$ cat src/rtl/mem_access_pkg.sv
// Shared types and constants for the memory-access unit that replaces the
// fixed MAR/MDR pair and the direct RAM hookup.
package mem_access_pkg;

    typedef enum logic [1:0] {
        IDLE     = 2'd0,
        ACCESS   = 2'd1,
        COMPLETE = 2'd2
    } mau_state_t;

    localparam logic MAU_RD = 1'b0;
    localparam logic MAU_WR = 1'b1;

endpackage

$ cat src/rtl/mem_timeout_ctr.sv
// Counts ACCESS cycles without an acknowledge and flags the last allowed one.
// A TIMEOUT of 0 removes the counter so the unit can wait forever.
module mem_timeout_ctr #(
    parameter int TIMEOUT = 15
) (
    input  logic clk,
    input  logic clr,
    input  logic clr_cnt,
    input  logic en,
    output logic expired
);

    localparam int CNT_W = (TIMEOUT > 0) ? (($clog2(TIMEOUT + 1) > 0) ? $clog2(TIMEOUT + 1) : 1) : 1;

    generate
        if (TIMEOUT == 0) begin : g_off
            assign expired = 1'b0;
        end else begin : g_on
            localparam logic [CNT_W-1:0] LAST = CNT_W'(TIMEOUT - 1);

            logic [CNT_W-1:0] cnt;

            always_ff @(posedge clk or negedge clr) begin
                if (!clr) begin
                    cnt <= '0;
                end else if (clr_cnt) begin
                    cnt <= '0;
                end else if (en) begin
                    cnt <= cnt + 1'b1;
                end
            end

            // The current cycle is the last one allowed without an ack.
            assign expired = (cnt == LAST);
        end
    endgenerate

endmodule

$ cat src/rtl/mem_access_unit.sv
// MAR/MDR pair plus a req/ack memory handshake with a timeout. The control
// unit pulses rd_start or wr_start and waits for done.
module mem_access_unit
    import mem_access_pkg::*;
#(
    parameter int DATA_W  = 32,
    parameter int ADDR_W  = 9,
    parameter int TIMEOUT = 15
) (
    input  logic              clk,
    input  logic              clr,
    input  logic [DATA_W-1:0] bus_in,
    input  logic              mar_in,
    input  logic              mdr_in,
    input  logic              rd_start,
    input  logic              wr_start,
    output logic [ADDR_W-1:0] mar_q,
    output logic [DATA_W-1:0] mdr_q,
    output logic              busy,
    output logic              done,
    output logic              err,
    output logic              mem_req,
    output logic              mem_we,
    output logic [ADDR_W-1:0] mem_addr,
    output logic [DATA_W-1:0] mem_wdata,
    input  logic [DATA_W-1:0] mem_rdata,
    input  logic              mem_ack
);

    mau_state_t        state;
    mau_state_t        state_nxt;
    logic [ADDR_W-1:0] mar_nxt;
    logic [DATA_W-1:0] mdr_nxt;
    logic              we_nxt;
    logic [ADDR_W-1:0] addr_nxt;
    logic [DATA_W-1:0] wdata_nxt;
    logic              err_nxt;
    logic              cnt_clr;
    logic              cnt_en;
    logic              expired;

    mem_timeout_ctr #(
        .TIMEOUT(TIMEOUT)
    ) u_timeout (
        .clk    (clk),
        .clr    (clr),
        .clr_cnt(cnt_clr),
        .en     (cnt_en),
        .expired(expired)
    );

    always_ff @(posedge clk or negedge clr) begin
        if (!clr) begin
            state <= IDLE;
        end else begin
            state <= state_nxt;
        end
    end

    always_comb begin
        state_nxt = state;
        mar_nxt   = mar_q;
        mdr_nxt   = mdr_q;
        we_nxt    = mem_we;
        addr_nxt  = mem_addr;
        wdata_nxt = mem_wdata;
        err_nxt   = err;
        cnt_clr   = 1'b0;
        cnt_en    = 1'b0;
        case (state)
            IDLE: begin
                if (mar_in) begin
                    mar_nxt = bus_in[ADDR_W-1:0];
                end
                if (mdr_in) begin
                    mdr_nxt = bus_in;
                end
                // The memory side sees the freshly loaded MAR/MDR, so a
                // load and a start in the same cycle act as one step.
                if (rd_start ^ wr_start) begin
                    we_nxt    = wr_start ? MAU_WR : MAU_RD;
                    addr_nxt  = mar_nxt;
                    wdata_nxt = mdr_nxt;
                    err_nxt   = 1'b0;
                    cnt_clr   = 1'b1;
                    state_nxt = ACCESS;
                end else if (rd_start && wr_start) begin
                    err_nxt = 1'b1;
                end
            end
            ACCESS: begin
                if (mem_ack) begin
                    if (mem_we == MAU_RD) begin
                        mdr_nxt = mem_rdata;
                    end
                    state_nxt = COMPLETE;
                end else begin
                    cnt_en = 1'b1;
                    if (expired) begin
                        err_nxt   = 1'b1;
                        state_nxt = COMPLETE;
                    end
                end
            end
            COMPLETE: begin
                state_nxt = IDLE;
            end
            default: begin
                state_nxt = IDLE;
            end
        endcase
    end

    always_ff @(posedge clk or negedge clr) begin
        if (!clr) begin
            mar_q     <= '0;
            mdr_q     <= '0;
            mem_we    <= 1'b0;
            mem_addr  <= '0;
            mem_wdata <= '0;
            err       <= 1'b0;
        end else begin
            mar_q     <= mar_nxt;
            mdr_q     <= mdr_nxt;
            mem_we    <= we_nxt;
            mem_addr  <= addr_nxt;
            mem_wdata <= wdata_nxt;
            err       <= err_nxt;
        end
    end

    assign busy    = (state != IDLE);
    assign done    = (state == COMPLETE);
    assign mem_req = (state == ACCESS);

endmodule

$ cat config.mk
export PLATFORM = asap7
export DESIGN_NAME = mem_access_unit
export DESIGN_NICKNAME = d
export VERILOG_FILES = /design/src/rtl/mem_access_pkg.sv /design/src/rtl/mem_timeout_ctr.sv /design/src/rtl/mem_access_unit.sv
export SDC_FILE = /design/constraint.sdc
export NUM_CORES = 1
export LEC_CHECK = 0
export BUFFER_PORTS_ARGS = -buffer_cell BUFx2_ASAP7_75t_R
export CAP_MARGIN = 30
export CORE_AREA = 3 3 15.7 15.9
export CORNER = WC
export CTS_BUF_LIST = BUFx8_ASAP7_75t_R
export DETAILED_ROUTE_END_ITERATION = 10
export DIE_AREA = 0 0 18.7 18.9
export PLACE_DENSITY = 0.71
export SKIP_CTS_REPAIR_TIMING = 1
export SLEW_MARGIN = 10
export SYNTH_ARGS = -nofsm -noshare
export SYNTH_HDL_FRONTEND = slang
export SYNTH_SLANG_ARGS = --single-unit
export TNS_END_PERCENT = 20
$ cat constraint.sdc
# times in ps, capacitances in fF
create_clock -name clk -period 410 [get_ports clk]
set_clock_uncertainty 10 [all_clocks]
set_input_delay 0 -clock clk [delete_from_list [all_inputs] [get_ports clk]]
set_output_delay 0 -clock clk [all_outputs]
set_load 2 [all_outputs]
* Word level (Yosys, flattened, before mapping)
Cells that the tools add are included.
** Cells by class
- Reductions and logical operators :: 9
- Multiplexer cells :: 21
- Bitwise logic cells :: 1
- Add/subtract/negate cells :: 1
- Eq/ne operators :: 10
** Operators with widths (number)
- 32-bit two-way mux :: 3
- 32-bit one-hot mux with 2 select lines :: 1
- 1-bit two-way mux :: 9
- 9-bit two-way mux :: 1
- 4-bit two-way mux :: 2
- 2-bit two-way mux :: 3
- 2-bit != test, second input constant :: 3
- 2-bit nonzero test :: 3
- 4-bit by 1-bit adder with 4-bit output, second input constant :: 1
- 4-bit == test, second input constant :: 1
- 2-bit by 1-bit != test with 1-bit output, second input constant :: 2
- 2-bit one-hot mux with 2 select lines :: 1
- 2-bit AND reduction :: 2
- 4-bit AND reduction :: 1
- 3-bit by 1-bit != test with 1-bit output, second input constant :: 1
- 3-bit != test, second input constant :: 1
- 3-bit AND reduction :: 1
- 2-bit by 1-bit == test with 1-bit output, second input constant :: 1
- 2-bit == test, second input constant :: 1
- 2-bit zero test :: 1
- 1-bit one-hot mux with 2 select lines :: 1
- 1-bit logical AND :: 1
- 1-bit bitwise XOR :: 1
** Storage, ports and cells
- Input port bits :: 71
- Register bits after elaboration :: 90
- Output and inout port bits :: 87
- Logic and storage cells :: 50

* Depth between registers and ports, before layout
Gate-level depths: netlist of run 1.
- Depth in word-level cells :: 4
- Depth in mapped cells :: 7
- Mapped depth without buffers :: 5

* Cells and area by module
From an unflattened synthesis of run 1, not the netlist that was laid out.
** Unflattened totals
- Cell total of the unflattened synthesis :: 561
- Area total of the unflattened synthesis :: 73.629 µm²
** Modules (own cells, without submodules)
- mem_access_unit :: seq. area each 32.601 µm², cells an instance 537, times used 1, area an instance 70.436 µm²
- mem_timeout_ctr :: seq. area each 1.516 µm², cells an instance 24, times used 1, area an instance 3.193 µm²

* Worst setup path after synthesis of run 1
No wires, ideal clock.
- Path type :: register -> register
- Start :: register state[0]
- End :: register mdr_q[0]
- Period minus slack after synthesis :: 353.2 ps
- Slack :: 56.8 ps
- Cell stages (with the launch flop) :: 7
- Data arrival time :: 309.9 ps
- Required time :: 366.7 ps
- Library setup time :: 33.3 ps
- Buffers on the path :: 2
- Path through :: DFFASRHQNx1 -> BUFx6f -> AO21x2 -> NAND2x2 -> AO21x2 -> AO32x1 -> BUFx2
** Between the ends
- Cells in the longest elaborated chain, start to end :: 3
- Elaborated cells on any way between the ends :: 7
- Classes of those cells :: 3 x eq/ne; 1 x mux; 3 x reduce/logical
** RTL lines
- start, declared :: RTL line mem_access_unit.sv:30 : mau_state_t state;
- start signal, assigned :: RTL line mem_access_unit.sv:56 : state <= state_nxt;
- 2-bit by 1-bit == test with 1-bit output or 2-bit zero test (tied branches) :: RTL line mem_access_unit.sv:70 : case (state)
- 2-bit by 1-bit != test with 1-bit output (no source line) (tied with other cells)
- 3-bit AND reduction (no source line)
- end signal, assigned :: RTL line mem_access_unit.sv:124 : mdr_q <= mdr_nxt;
- end, declared :: RTL line mem_access_unit.sv:18 : output logic [DATA_W-1:0] mdr_q,
Parallel ways exist; a longest one is shown, timed or not.
A chain may end at the register's enable or synchronous reset.

* Final worst setup path of run 1
- Start :: register state[0]
- End :: output busy
** Between the ends
- Cells in the longest elaborated chain, start to end :: 1
** RTL lines
- 2-bit nonzero test :: RTL line mem_access_unit.sv:132 : assign busy = (state != IDLE);
- end, declared :: RTL line mem_access_unit.sv:19 : output logic busy,
Every way passes these cells.

==> flow_summary_export.csv, run 1 <==
group,metric,value,unit
detailed_routing,viasPerCell,6.55,
critical_path,crit_required,400,ps
synth,yosys.cell_types.count,26,
sta,fin_crit_sh,0.955,
sta,period_needed,392,ps
detailed_routing,wl_per_cell,2.28,um
synth,syn-cell-area,70.9,sq um
floorplanning,die_w,18.7,um
clock_tree,clk-insertion-delay-late,78,ps
grt,grt_pass1_wl,2.99,mm
critical_path,crit_arrival,382,ps
synth,ys_seq_elements,90,
sta,tightest_slew,161,ps
final_layout,stdcell_count,912,
detailed_routing,dr_total_vias,5972,
synth,netlist_top_cells_area,"DFFASRHQNx1 48%, AO21x1 10%, OA21x2 7.2%, INVx1 5.4%, OA22x2 4.9%",
sta,slew_headroom,0.496,
final_layout,layout.nets,886,
sta,clock.fmax,2.55,GHz
final_layout,antenna_cells,0,
placement,placed_cells,822,
synth,yosysWarnings,1,
sta,slew_violations,0,
critical_path,crit_path_start_kind,"flop",
clock_tree,cts_tree,"done",
floorplanning,initial_utilization,0.452,
placement,place_hpwl,1.57,mm
synth,ys_top_cells_by_count,"90 x DFFASRHQNx1, 88 x INVx1, 83 x AO21x1, 50 x OA21x2, 32 x BUFx2",
sta,rsz0062_at_grt,"no",
floorplanning,io_pins,158,
grt,grt_pass1_vias,5245,
hold_path,min_to,"mem_wdata[14]",
clock_tree,clkSinkCount,90,
synth,netlist_instances,511,
power_and_ir_drop,p_leak,0.884,uW
run_status,violations,"hold timing",
placement,place_congestion,0.556,
hold_path,hold_depth,4,
sta,worst_hold_slack,-0.0315,ps
hold_path,min_path_type,"primary input to flop",
final_layout,fillers,850,
floorplanning,die_h,18.9,um
clock_tree,clkTransAtPathRegs,26,ps
clock_tree,root_buffer,"BUFx8",
placement,port_buffers,157,
clock_tree,clockBufferDepth,2,
detailed_routing,firstDrtPassIters,4,
floorplanning,core_area,157,sq um
critical_path,r2r_slack,25,ps
clock_tree,htree_levels,3,
synth,synth_top_area_cell,"DFFASRHQNx1",
synth,ys_seq_area_frac,0.481,
final_layout,multi_input_area,29.1,sq um
floorplanning,fp-row-count,46,
critical_path,rr_endpoint,"err",
detailed_routing,wirelength,2.08,mm
power_and_ir_drop,vdd_drop_max,3.51,mV
synth,synth_most_common_cell,"DFFASRHQNx1",
critical_path,worstReg2RegStart,"state[0]",
grt,grt-ovfl-total,0,
synth,synthFlopType,"DFFASRHQNx1",
run_status,outcome,"finished, violations left",
critical_path,rr_worst_depth,6,
grt,grtUsageTotal,0.0675,
power_and_ir_drop,powerDensity,12900,nW/um^2
sta,tns,0,ps
clock_tree,cts_buffers,9,
synth,avgSynthCellArea,0.139,sq um
detailed_routing,ant_nets,0,
critical_path,cp_max_fo,19,
detailed_routing,initialDrtViolationCount,165,
sta,setup_viol,0,
synth,synth_top_area_frac,0.481,
grt,grt_max_degree,48,
final_layout,area_delta_synth_final,33.5,%
floorplanning,dieArea,353,sq um
final_layout,drive_above_1_share,0.479,
detailed_routing,drc,0,
critical_path,end_kind,"output pin",
run,cap_violations,0,
synth,synthArstFlopShare,1.00,
critical_path,critPathKind,"flop to output pin",
sta,hold_viol,1,
hold_path,hp-start,"bus_in[14]",
final_layout,regArea,34.1,sq um
cells by family after synthesis:
kind of cell           count (synthesis)  share of synthesized area
AO/OA/AOI/OAI                        213                      0.315
buffers and inverters                135                      0.108
other                                  1                   0.000617
AND/OR/NAND/NOR                       69                     0.0882
flip-flops                            90                      0.481
XOR/XNOR                               3                    0.00678
where the power goes:
group          switching [uW]  internal [uW]  leakage, uW
clock network            71.5           80.5       0.0438
registers                52.2            360        0.226
logic                     335            322        0.614
total                     459            763        0.884
metal layers:
| layer | vias up | track usage | wire [um] |
|---|---|---|---|
| M7 | - | 0 | 0 |
| M6 | 0 | 0 | 0 |
| M5 | 0 | 0.0295 | 117 |
| M4 | 83 | 0.0536 | 402 |
| M3 | 453 | 0.116 | 898 |
| M2 | 3219 | 0.136 | 662 |
| M1 | 2217 | - | - |
area by class of cell:
| class | count | area share |
|---|---|---|
| clock buffers | 12 | 0.0222 |
| clock inverters | 4 | 0.00308 |
| inverters | 91 | 0.0431 |
| multi-input cells | 285 | 0.307 |
| flip-flops and latches | 90 | 0.360 |
| well taps | 92 | 0.0283 |
| tie cells | 90 | 0.0416 |
| repair buffers | 248 | 0.194 |
state kept, by name, summed over array words and instances (netlist names):
| signal | count |
|---|---|
| err | 1 |
| mem_wdata | 32 |
| state | 2 |
| mdr_q | 32 |
| mem_addr | 9 |
| mem_we | 1 |
| mar_q | 9 |
| u_timeout.g_on.cnt | 4 |
worst max-delay path: stages (launching register included):
cell and delay [ps]:
DFFASRHQNx1 122, AND2x4 53, BUFx2 63, INVx1 24
BUFx2 36
worst max path at each step:
stage | start | to | slack, ps
final | state[0] | busy | 18
after global routing | state[0] | busy | 0.5
after CTS | state[0] | mem_req | 4
after floorplan | state[0] | mdr_q[0] | 57
after detailed placement | state[1] | mdr_q[19] | 30
after global placement | state[1] | mdr_q[16] | 37
placed cells by master (no fill, tap or decap), drive strengths merged:
master,n
BUF,260
OA211,17
DFFASRHQN,90
NAND2,21
OR3,2
AO21,85
OAI21,4
AOI21,17
AO32,16
XOR2,3
OA21,50
TIEHI,90
AND3,5
NOR2,9
OR4,3
OA22,24
AND2,29
INV,95
stage by stage:
step	utilization	total power, uW	hold slack (ps)	area [sq um]	setup slack (ps)
2_1_floorplan	-	900	-38.2	74.8	56.8
3_5_place_dp	0.553	1070	32.5	86.8	29.6
6_report	0.604	1220	-0.0315	94.7	18.3
4_1_cts	0.568	1220	-54.9	89.2	4.22
5_1_grt	0.604	1280	-0.740	94.7	0.536
3_3_place_gp	0.553	1060	32.4	86.8	37.1
(Power assumes the default switching activity.)
==> run 2: changes to the inputs <==
- MAX_ROUTING_LAYER: unset -> M5
- REMOVE_ABC_BUFFERS: unset -> 1
==> run 2 against run 1 <==
The flow now finishes without violations. Non-clock buffer count up 3. Hold slack better by 1.6 ps. Sequential share of layout area about the same. Critical path depth unchanged. Setup slack worse by 6.0 ps. Wire length about the same.
==> flow_summary_export.csv, run 2 (synthesis gave the netlist of run 1 again) <==
group,metric,value,unit
run_status,outcome,"completed",
floorplanning,die_h,18.9,um
floorplanning,fp-row-count,46,
placement,placed_cells,821,
hold_path,min_path_type,"primary input to flop",
final_layout,area_delta_synth_final,33.5,%
critical_path,critPathKind,"flop to output pin",
power_and_ir_drop,powerDensity,12700,nW/um^2
critical_path,crit_slowest_cell,"DFFASRHQNx1",
critical_path,cp_max_fo,22,
floorplanning,die_w,18.7,um
sta,rsz0062_at_grt,"yes",
critical_path,crit_top_cell,"BUFx2",
floorplanning,io_pins,158,
grt,grt_max_degree,49,
grt,grt_pass1_vias,5113,
sta,clock.fmax,2.51,GHz
clock_tree,clkTransAtPathRegs,25,ps
final_layout,stdcell_count,915,
sta,slew_headroom,0.492,
clock_tree,clk-insertion-delay-late,78,ps
placement,port_buffers,157,
detailed_routing,firstDrtPassIters,4,
clock_tree,cts_buffers,9,
critical_path,end_kind,"output pin",
clock_tree,root_buffer,"BUFx8",
sta,hold_viol,0,
sta,setup_viol,0,
critical_path,crit_path_cell_trace,"AND2x4 > BUFx2 > INVx1 > BUFx2",
grt,grt-ovfl-total,0,
final_layout,reg_top3,"mdr_q x32, mem_wdata x32",
detailed_routing,initialDrtViolationCount,153,
detailed_routing,ant_nets,0,
final_layout,drive_above_1_share,0.476,
placement,place_hpwl,1.57,mm
final_layout,final_util,0.603,
floorplanning,dieArea,353,sq um
detailed_routing,dr_total_vias,5932,
final_layout,layout.nets,889,
sta,tightest_slew,162,ps
final_layout,final_common_cell,"BUFx2",
final_layout,mostFrequentLayoutCells,"237 x BUFx2, 92 x INVx1, 90 x DFFASRHQNx1, 90 x TIEHIx1, 83 x AO21x1",
detailed_routing,wl_per_cell,2.27,um
run,cap_violations,0,
critical_path,critPathMaxStageDelay,112,ps
detailed_routing,wirelength,2.08,mm
power_and_ir_drop,vdd_drop_max,3.15,mV
sta,fin_ws,12.3,ps
power_and_ir_drop,p_leak,0.882,uW
critical_path,crit_arrival,388,ps
sta,fin_crit_sh,0.970,
sta,period_needed,398,ps
floorplanning,core_area,157,sq um
detailed_routing,drc,0,
floorplanning,initial_utilization,0.452,
detailed_routing,viasPerCell,6.48,
critical_path,crit_required,400,ps
final_layout,antenna_cells,0,
critical_path,crit_path_start_kind,"flop",
clock_tree,cts_tree,"done",
placement,place_congestion,0.608,
clock_tree,htree_levels,3,
grt,grtUsageTotal,0.0884,
placement,dp_slack,-2.47,ps
clock_tree,clockBufferDepth,2,
grt,grt_pass1_wl,3.00,mm
clock_tree,clkSinkCount,90,
sta,slew_violations,0,
==> run 2: cell types whose count changed in the layout (fill, tap and decap cells not counted), sizes merged <==
cell	delta
INV	+3
==> run 2: worst max-delay path: cells and delay by family, from the launching register on <==
| kind | cells | cell delay (ps) |
|---|---|---|
| DFF | 1 | 112 |
| and+or+nand+nor | 1 | 47 |
| buffers and inverters | 3 | 143 |
==> run 2: power by group <==
| part | total, uW | leakage, uW | internal [uW] | switching, uW |
|---|---|---|---|---|
| sequential | 411 | 0.226 | 360 | 50.9 |
| clock | 130 | 0.0336 | 61.5 | 68.4 |
| combinational | 664 | 0.622 | 326 | 337 |
| total | 1200 | 0.882 | 747 | 456 |
==> run 2: path summary, 6_finish.rpt <==
kind                                   from             to  slack [ps]  cells past startpoint
worst max-delay path               state[1]           busy          12                      4
worst min-delay path             bus_in[28]  mem_wdata[28]           2                      4
worst max register to register     state[1]            err          29                      6
worst min register to register  mem_addr[2]    mem_addr[2]          73                      1
max in group asynchronous               clr  mem_wdata[17]         317                      5
min in group asynchronous               clr  mem_wdata[23]          20                      5
==> run 2: layer usage <==
metal	track usage	wire [um]
M7	-	0
M6	-	0
M5	0.0423	185
M2	0.130	639
M3	0.132	1000
M4	0.0295	250
==> run 2: final cells by class <==
type / count / area (sq um)
Multi-Input combinational cell: 285 / 29.1
Tap cell: 92 / 2.68
Sequential cell: 90 / 34.1
Clock buffer: 9 / 1.57
Inverter: 91 / 4.08
Tie cell: 90 / 3.94
Clock inverter: 7 / 0.365
Fill cell: 843 / 62.3
Timing Repair Buffer: 251 / 18.8
==> run 2: per-stage QoR <==
| stage | power (uW) | hold WS (ps) | area (sq um) | TNS [ps] |
|---|---|---|---|---|
| after floorplan | 859 | -38.2 | 71.2 | -17078 |
| after global placement | 1060 | 33.4 | 86.8 | 0 |
| after detailed placement | 1070 | 33.4 | 86.8 | -14.1 |
| after CTS | 1200 | -53.9 | 88.7 | -75.2 |
| after global routing | 1260 | 0.165 | 94.7 | -2.36 |
| final | 1200 | 1.53 | 94.7 | 0 |
==> run 3: changes to the inputs <==
- CTS_BUF_LIST: BUFx8_ASAP7_75t_R -> unset
- PLACE_DENSITY: 0.71 -> 0.7
==> run 3 against run 2 <==
Register-to-register slack got worse by 18 ps. Sequential power is essentially flat. Die area unchanged. First-iteration DRC count decreased by 10%. Non-clock buffer count is 61 higher. Largest power group unchanged.
==> flow_summary_export.csv, run 3 (synthesis gave the netlist of run 1 again) <==
group,metric,value,unit
hold_path,hold_depth,5,
placement,placed_cells,822,
floorplanning,dieArea,353,sq um
floorplanning,initial_utilization,0.452,
sta,setup_viol,0,
detailed_routing,wl_m4,254,um
clock_tree,clk-insertion-delay-late,94,ps
run,cap_violations,0,
floorplanning,die_w,18.7,um
hold_path,min_to,"mem_we",
grt,grt_max_degree,50,
detailed_routing,wl_per_cell,2.21,um
clock_tree,cts_tree,"done",
final_layout,final_util,0.630,
final_layout,drive_above_1_share,0.518,
grt,grt_pass1_vias,5192,
detailed_routing,wirelength,2.16,mm
clock_tree,cts_buffers,9,
clock_tree,clkTransAtPathRegs,39,ps
final_layout,reg_top3,"mdr_q x32, mem_wdata x32",
power_and_ir_drop,vdd_drop_max,2.84,mV
grt,use_m2,0.133,
final_layout,area_delta_synth_final,39.4,%
grt,grt-ovfl-total,0,
final_layout,multi_input_area,29.2,sq um
floorplanning,io_pins,158,
critical_path,end_kind,"flop",
critical_path,critPathKind,"flop to flop",
sta,slew_violations,0,
grt,use_m3,0.131,
critical_path,rr_endpoint,"u_timeout.g_on.cnt[1]",
clock_tree,htree_levels,3,
final_layout,final_common_cell,"BUFx2",
detailed_routing,dr_total_vias,6222,
placement,place_congestion,0.626,
critical_path,cp_max_fo,5,
placement,place_hpwl,1.57,mm
final_layout,regArea,34.1,sq um
grt,grt_pass1_wl,3.04,mm
critical_path,worst-path-buf-inv,2,
final_layout,layout.nets,951,
power_and_ir_drop,p_comb_frac,0.569,
placement,port_buffers,157,
sta,tightest_slew,167,ps
critical_path,crit_path_start_kind,"flop",
detailed_routing,firstDrtPassIters,4,
clock_tree,root_buffer,"BUFx4",
detailed_routing,wl_m3,1.03,mm
grt,grtUsageTotal,0.0893,
critical_path,crit_arrival,456,ps
hold_path,hp-start,"wr_start",
detailed_routing,initialDrtViolationCount,137,
grt,use_m4,0.0262,
detailed_routing,drc,0,
power_and_ir_drop,p_sw_frac,0.381,
floorplanning,core_area,157,sq um
final_layout,stdcell_count,976,
sta,clock.fmax,2.50,GHz
critical_path,crit_slowest_cell,"DFFASRHQNx1",
detailed_routing,wl_m2,670,um
power_and_ir_drop,netSwitchingPower,461,uW
sta,slew_headroom,0.477,
critical_path,critPathMaxStageDelay,127,ps
critical_path,worstReg2RegStart,"state[0]",
power_and_ir_drop,p_leak,0.936,uW
detailed_routing,viasPerCell,6.38,
final_layout,antenna_cells,0,
final_layout,mostFrequentLayoutCells,"299 x BUFx2, 90 x DFFASRHQNx1, 90 x TIEHIx1",
sta,fin_crit_sh,0.975,
detailed_routing,ant_nets,0,
critical_path,crit_path_cell_trace,"BUFx3 > BUFx2 > OR4x1 > XOR2x2 > AND2x2",
run_status,outcome,"completed",
clock_tree,clkSinkCount,90,
power_and_ir_drop,powerDensity,12200,nW/um^2
floorplanning,die_h,18.9,um
power_and_ir_drop,clockPowerShare,0.091,
critical_path,rr_worst_depth,5,
sta,rsz0062_at_grt,"no",
power_and_ir_drop,pwr-share-seq,0.340,
sta,hold_viol,0,
critical_path,r2r_slack,10,ps
clock_tree,clockBufferDepth,2,
grt,top_usage_layer,"M2",
hold_path,min_path_type,"primary input to flop",
critical_path,crit_required,466,ps
power_and_ir_drop,internal_power,747,uW
critical_path,crit_family,"flip-flops",
floorplanning,fp-row-count,46,
sta,period_needed,400,ps
final_layout,fillers,846,
## run 3: cell types whose count changed in the layout (fill, tap and decap cells not counted), sizes merged
cell  before  now
INV       98   94
BUF      260  325
## run 3: cell type report
| type | count | share of cell area |
|---|---|---|
| inverters | 91 | 0.0413 |
| repair buffers | 312 | 0.236 |
| clock inverters | 2 | 0.00162 |
| tie cells | 90 | 0.0398 |
| well taps | 92 | 0.0271 |
| clock buffers | 13 | 0.0133 |
| flip-flops and latches | 90 | 0.345 |
| multi-input cells | 285 | 0.295 |
| repair inverters | 1 | 0.000590 |
## run 3: per-stage QoR
step | TNS [ps] | power [uW] | hold slack, ps | cell area, sq um | setup WS, ps
2_1_floorplan | -17078 | 859 | -38.2 | 71.2 | -309
3_3_place_gp | 0 | 1060 | 32.1 | 86.9 | 25.9
3_5_place_dp | 0 | 1070 | 32.3 | 86.9 | 12.1
4_1_cts | -50.2 | 1180 | -77.3 | 88.4 | -36.2
5_1_grt | 0 | 1260 | 0.624 | 98.9 | 1.94
6_report | 0 | 1210 | 3.95 | 98.9 | 10.3
## run 3: tightest hold or removal path, stage by stage
cell    delay [ps]
BUFx2           23
BUFx2           33
BUFx2           32
AND3x1          22
AO21x1          26
## run 3: worst max-delay path by stage
stage                     cells after the start                     to     start
after global placement                        5              mdr_q[12]  state[0]
final                                         5  u_timeout.g_on.cnt[1]  state[0]
after CTS                                     4                mem_req  state[0]
after detailed placement                      5              mdr_q[10]  state[0]
after floorplan                               3          mem_wdata[10]  state[1]
after global routing                          5               mdr_q[9]  state[0]
## run 3: layer usage
metal / up-vias / share of wire
M7: - / 0
M6: 0 / 0
M5: 0 / 0.094
M4: 125 / 0.12
M3: 444 / 0.48
M2: 3307 / 0.31
M1: 2346 / -
## run 3: power groups by stage
stage	Combinational [uW]	Clock [uW]	Sequential, uW
2_1_floorplan	443	0	416
3_3_place_gp	648	0	416
3_5_place_dp	655	0	418
4_1_cts	657	111	412
5_1_grt	730	117	416
6_report	688	110	411
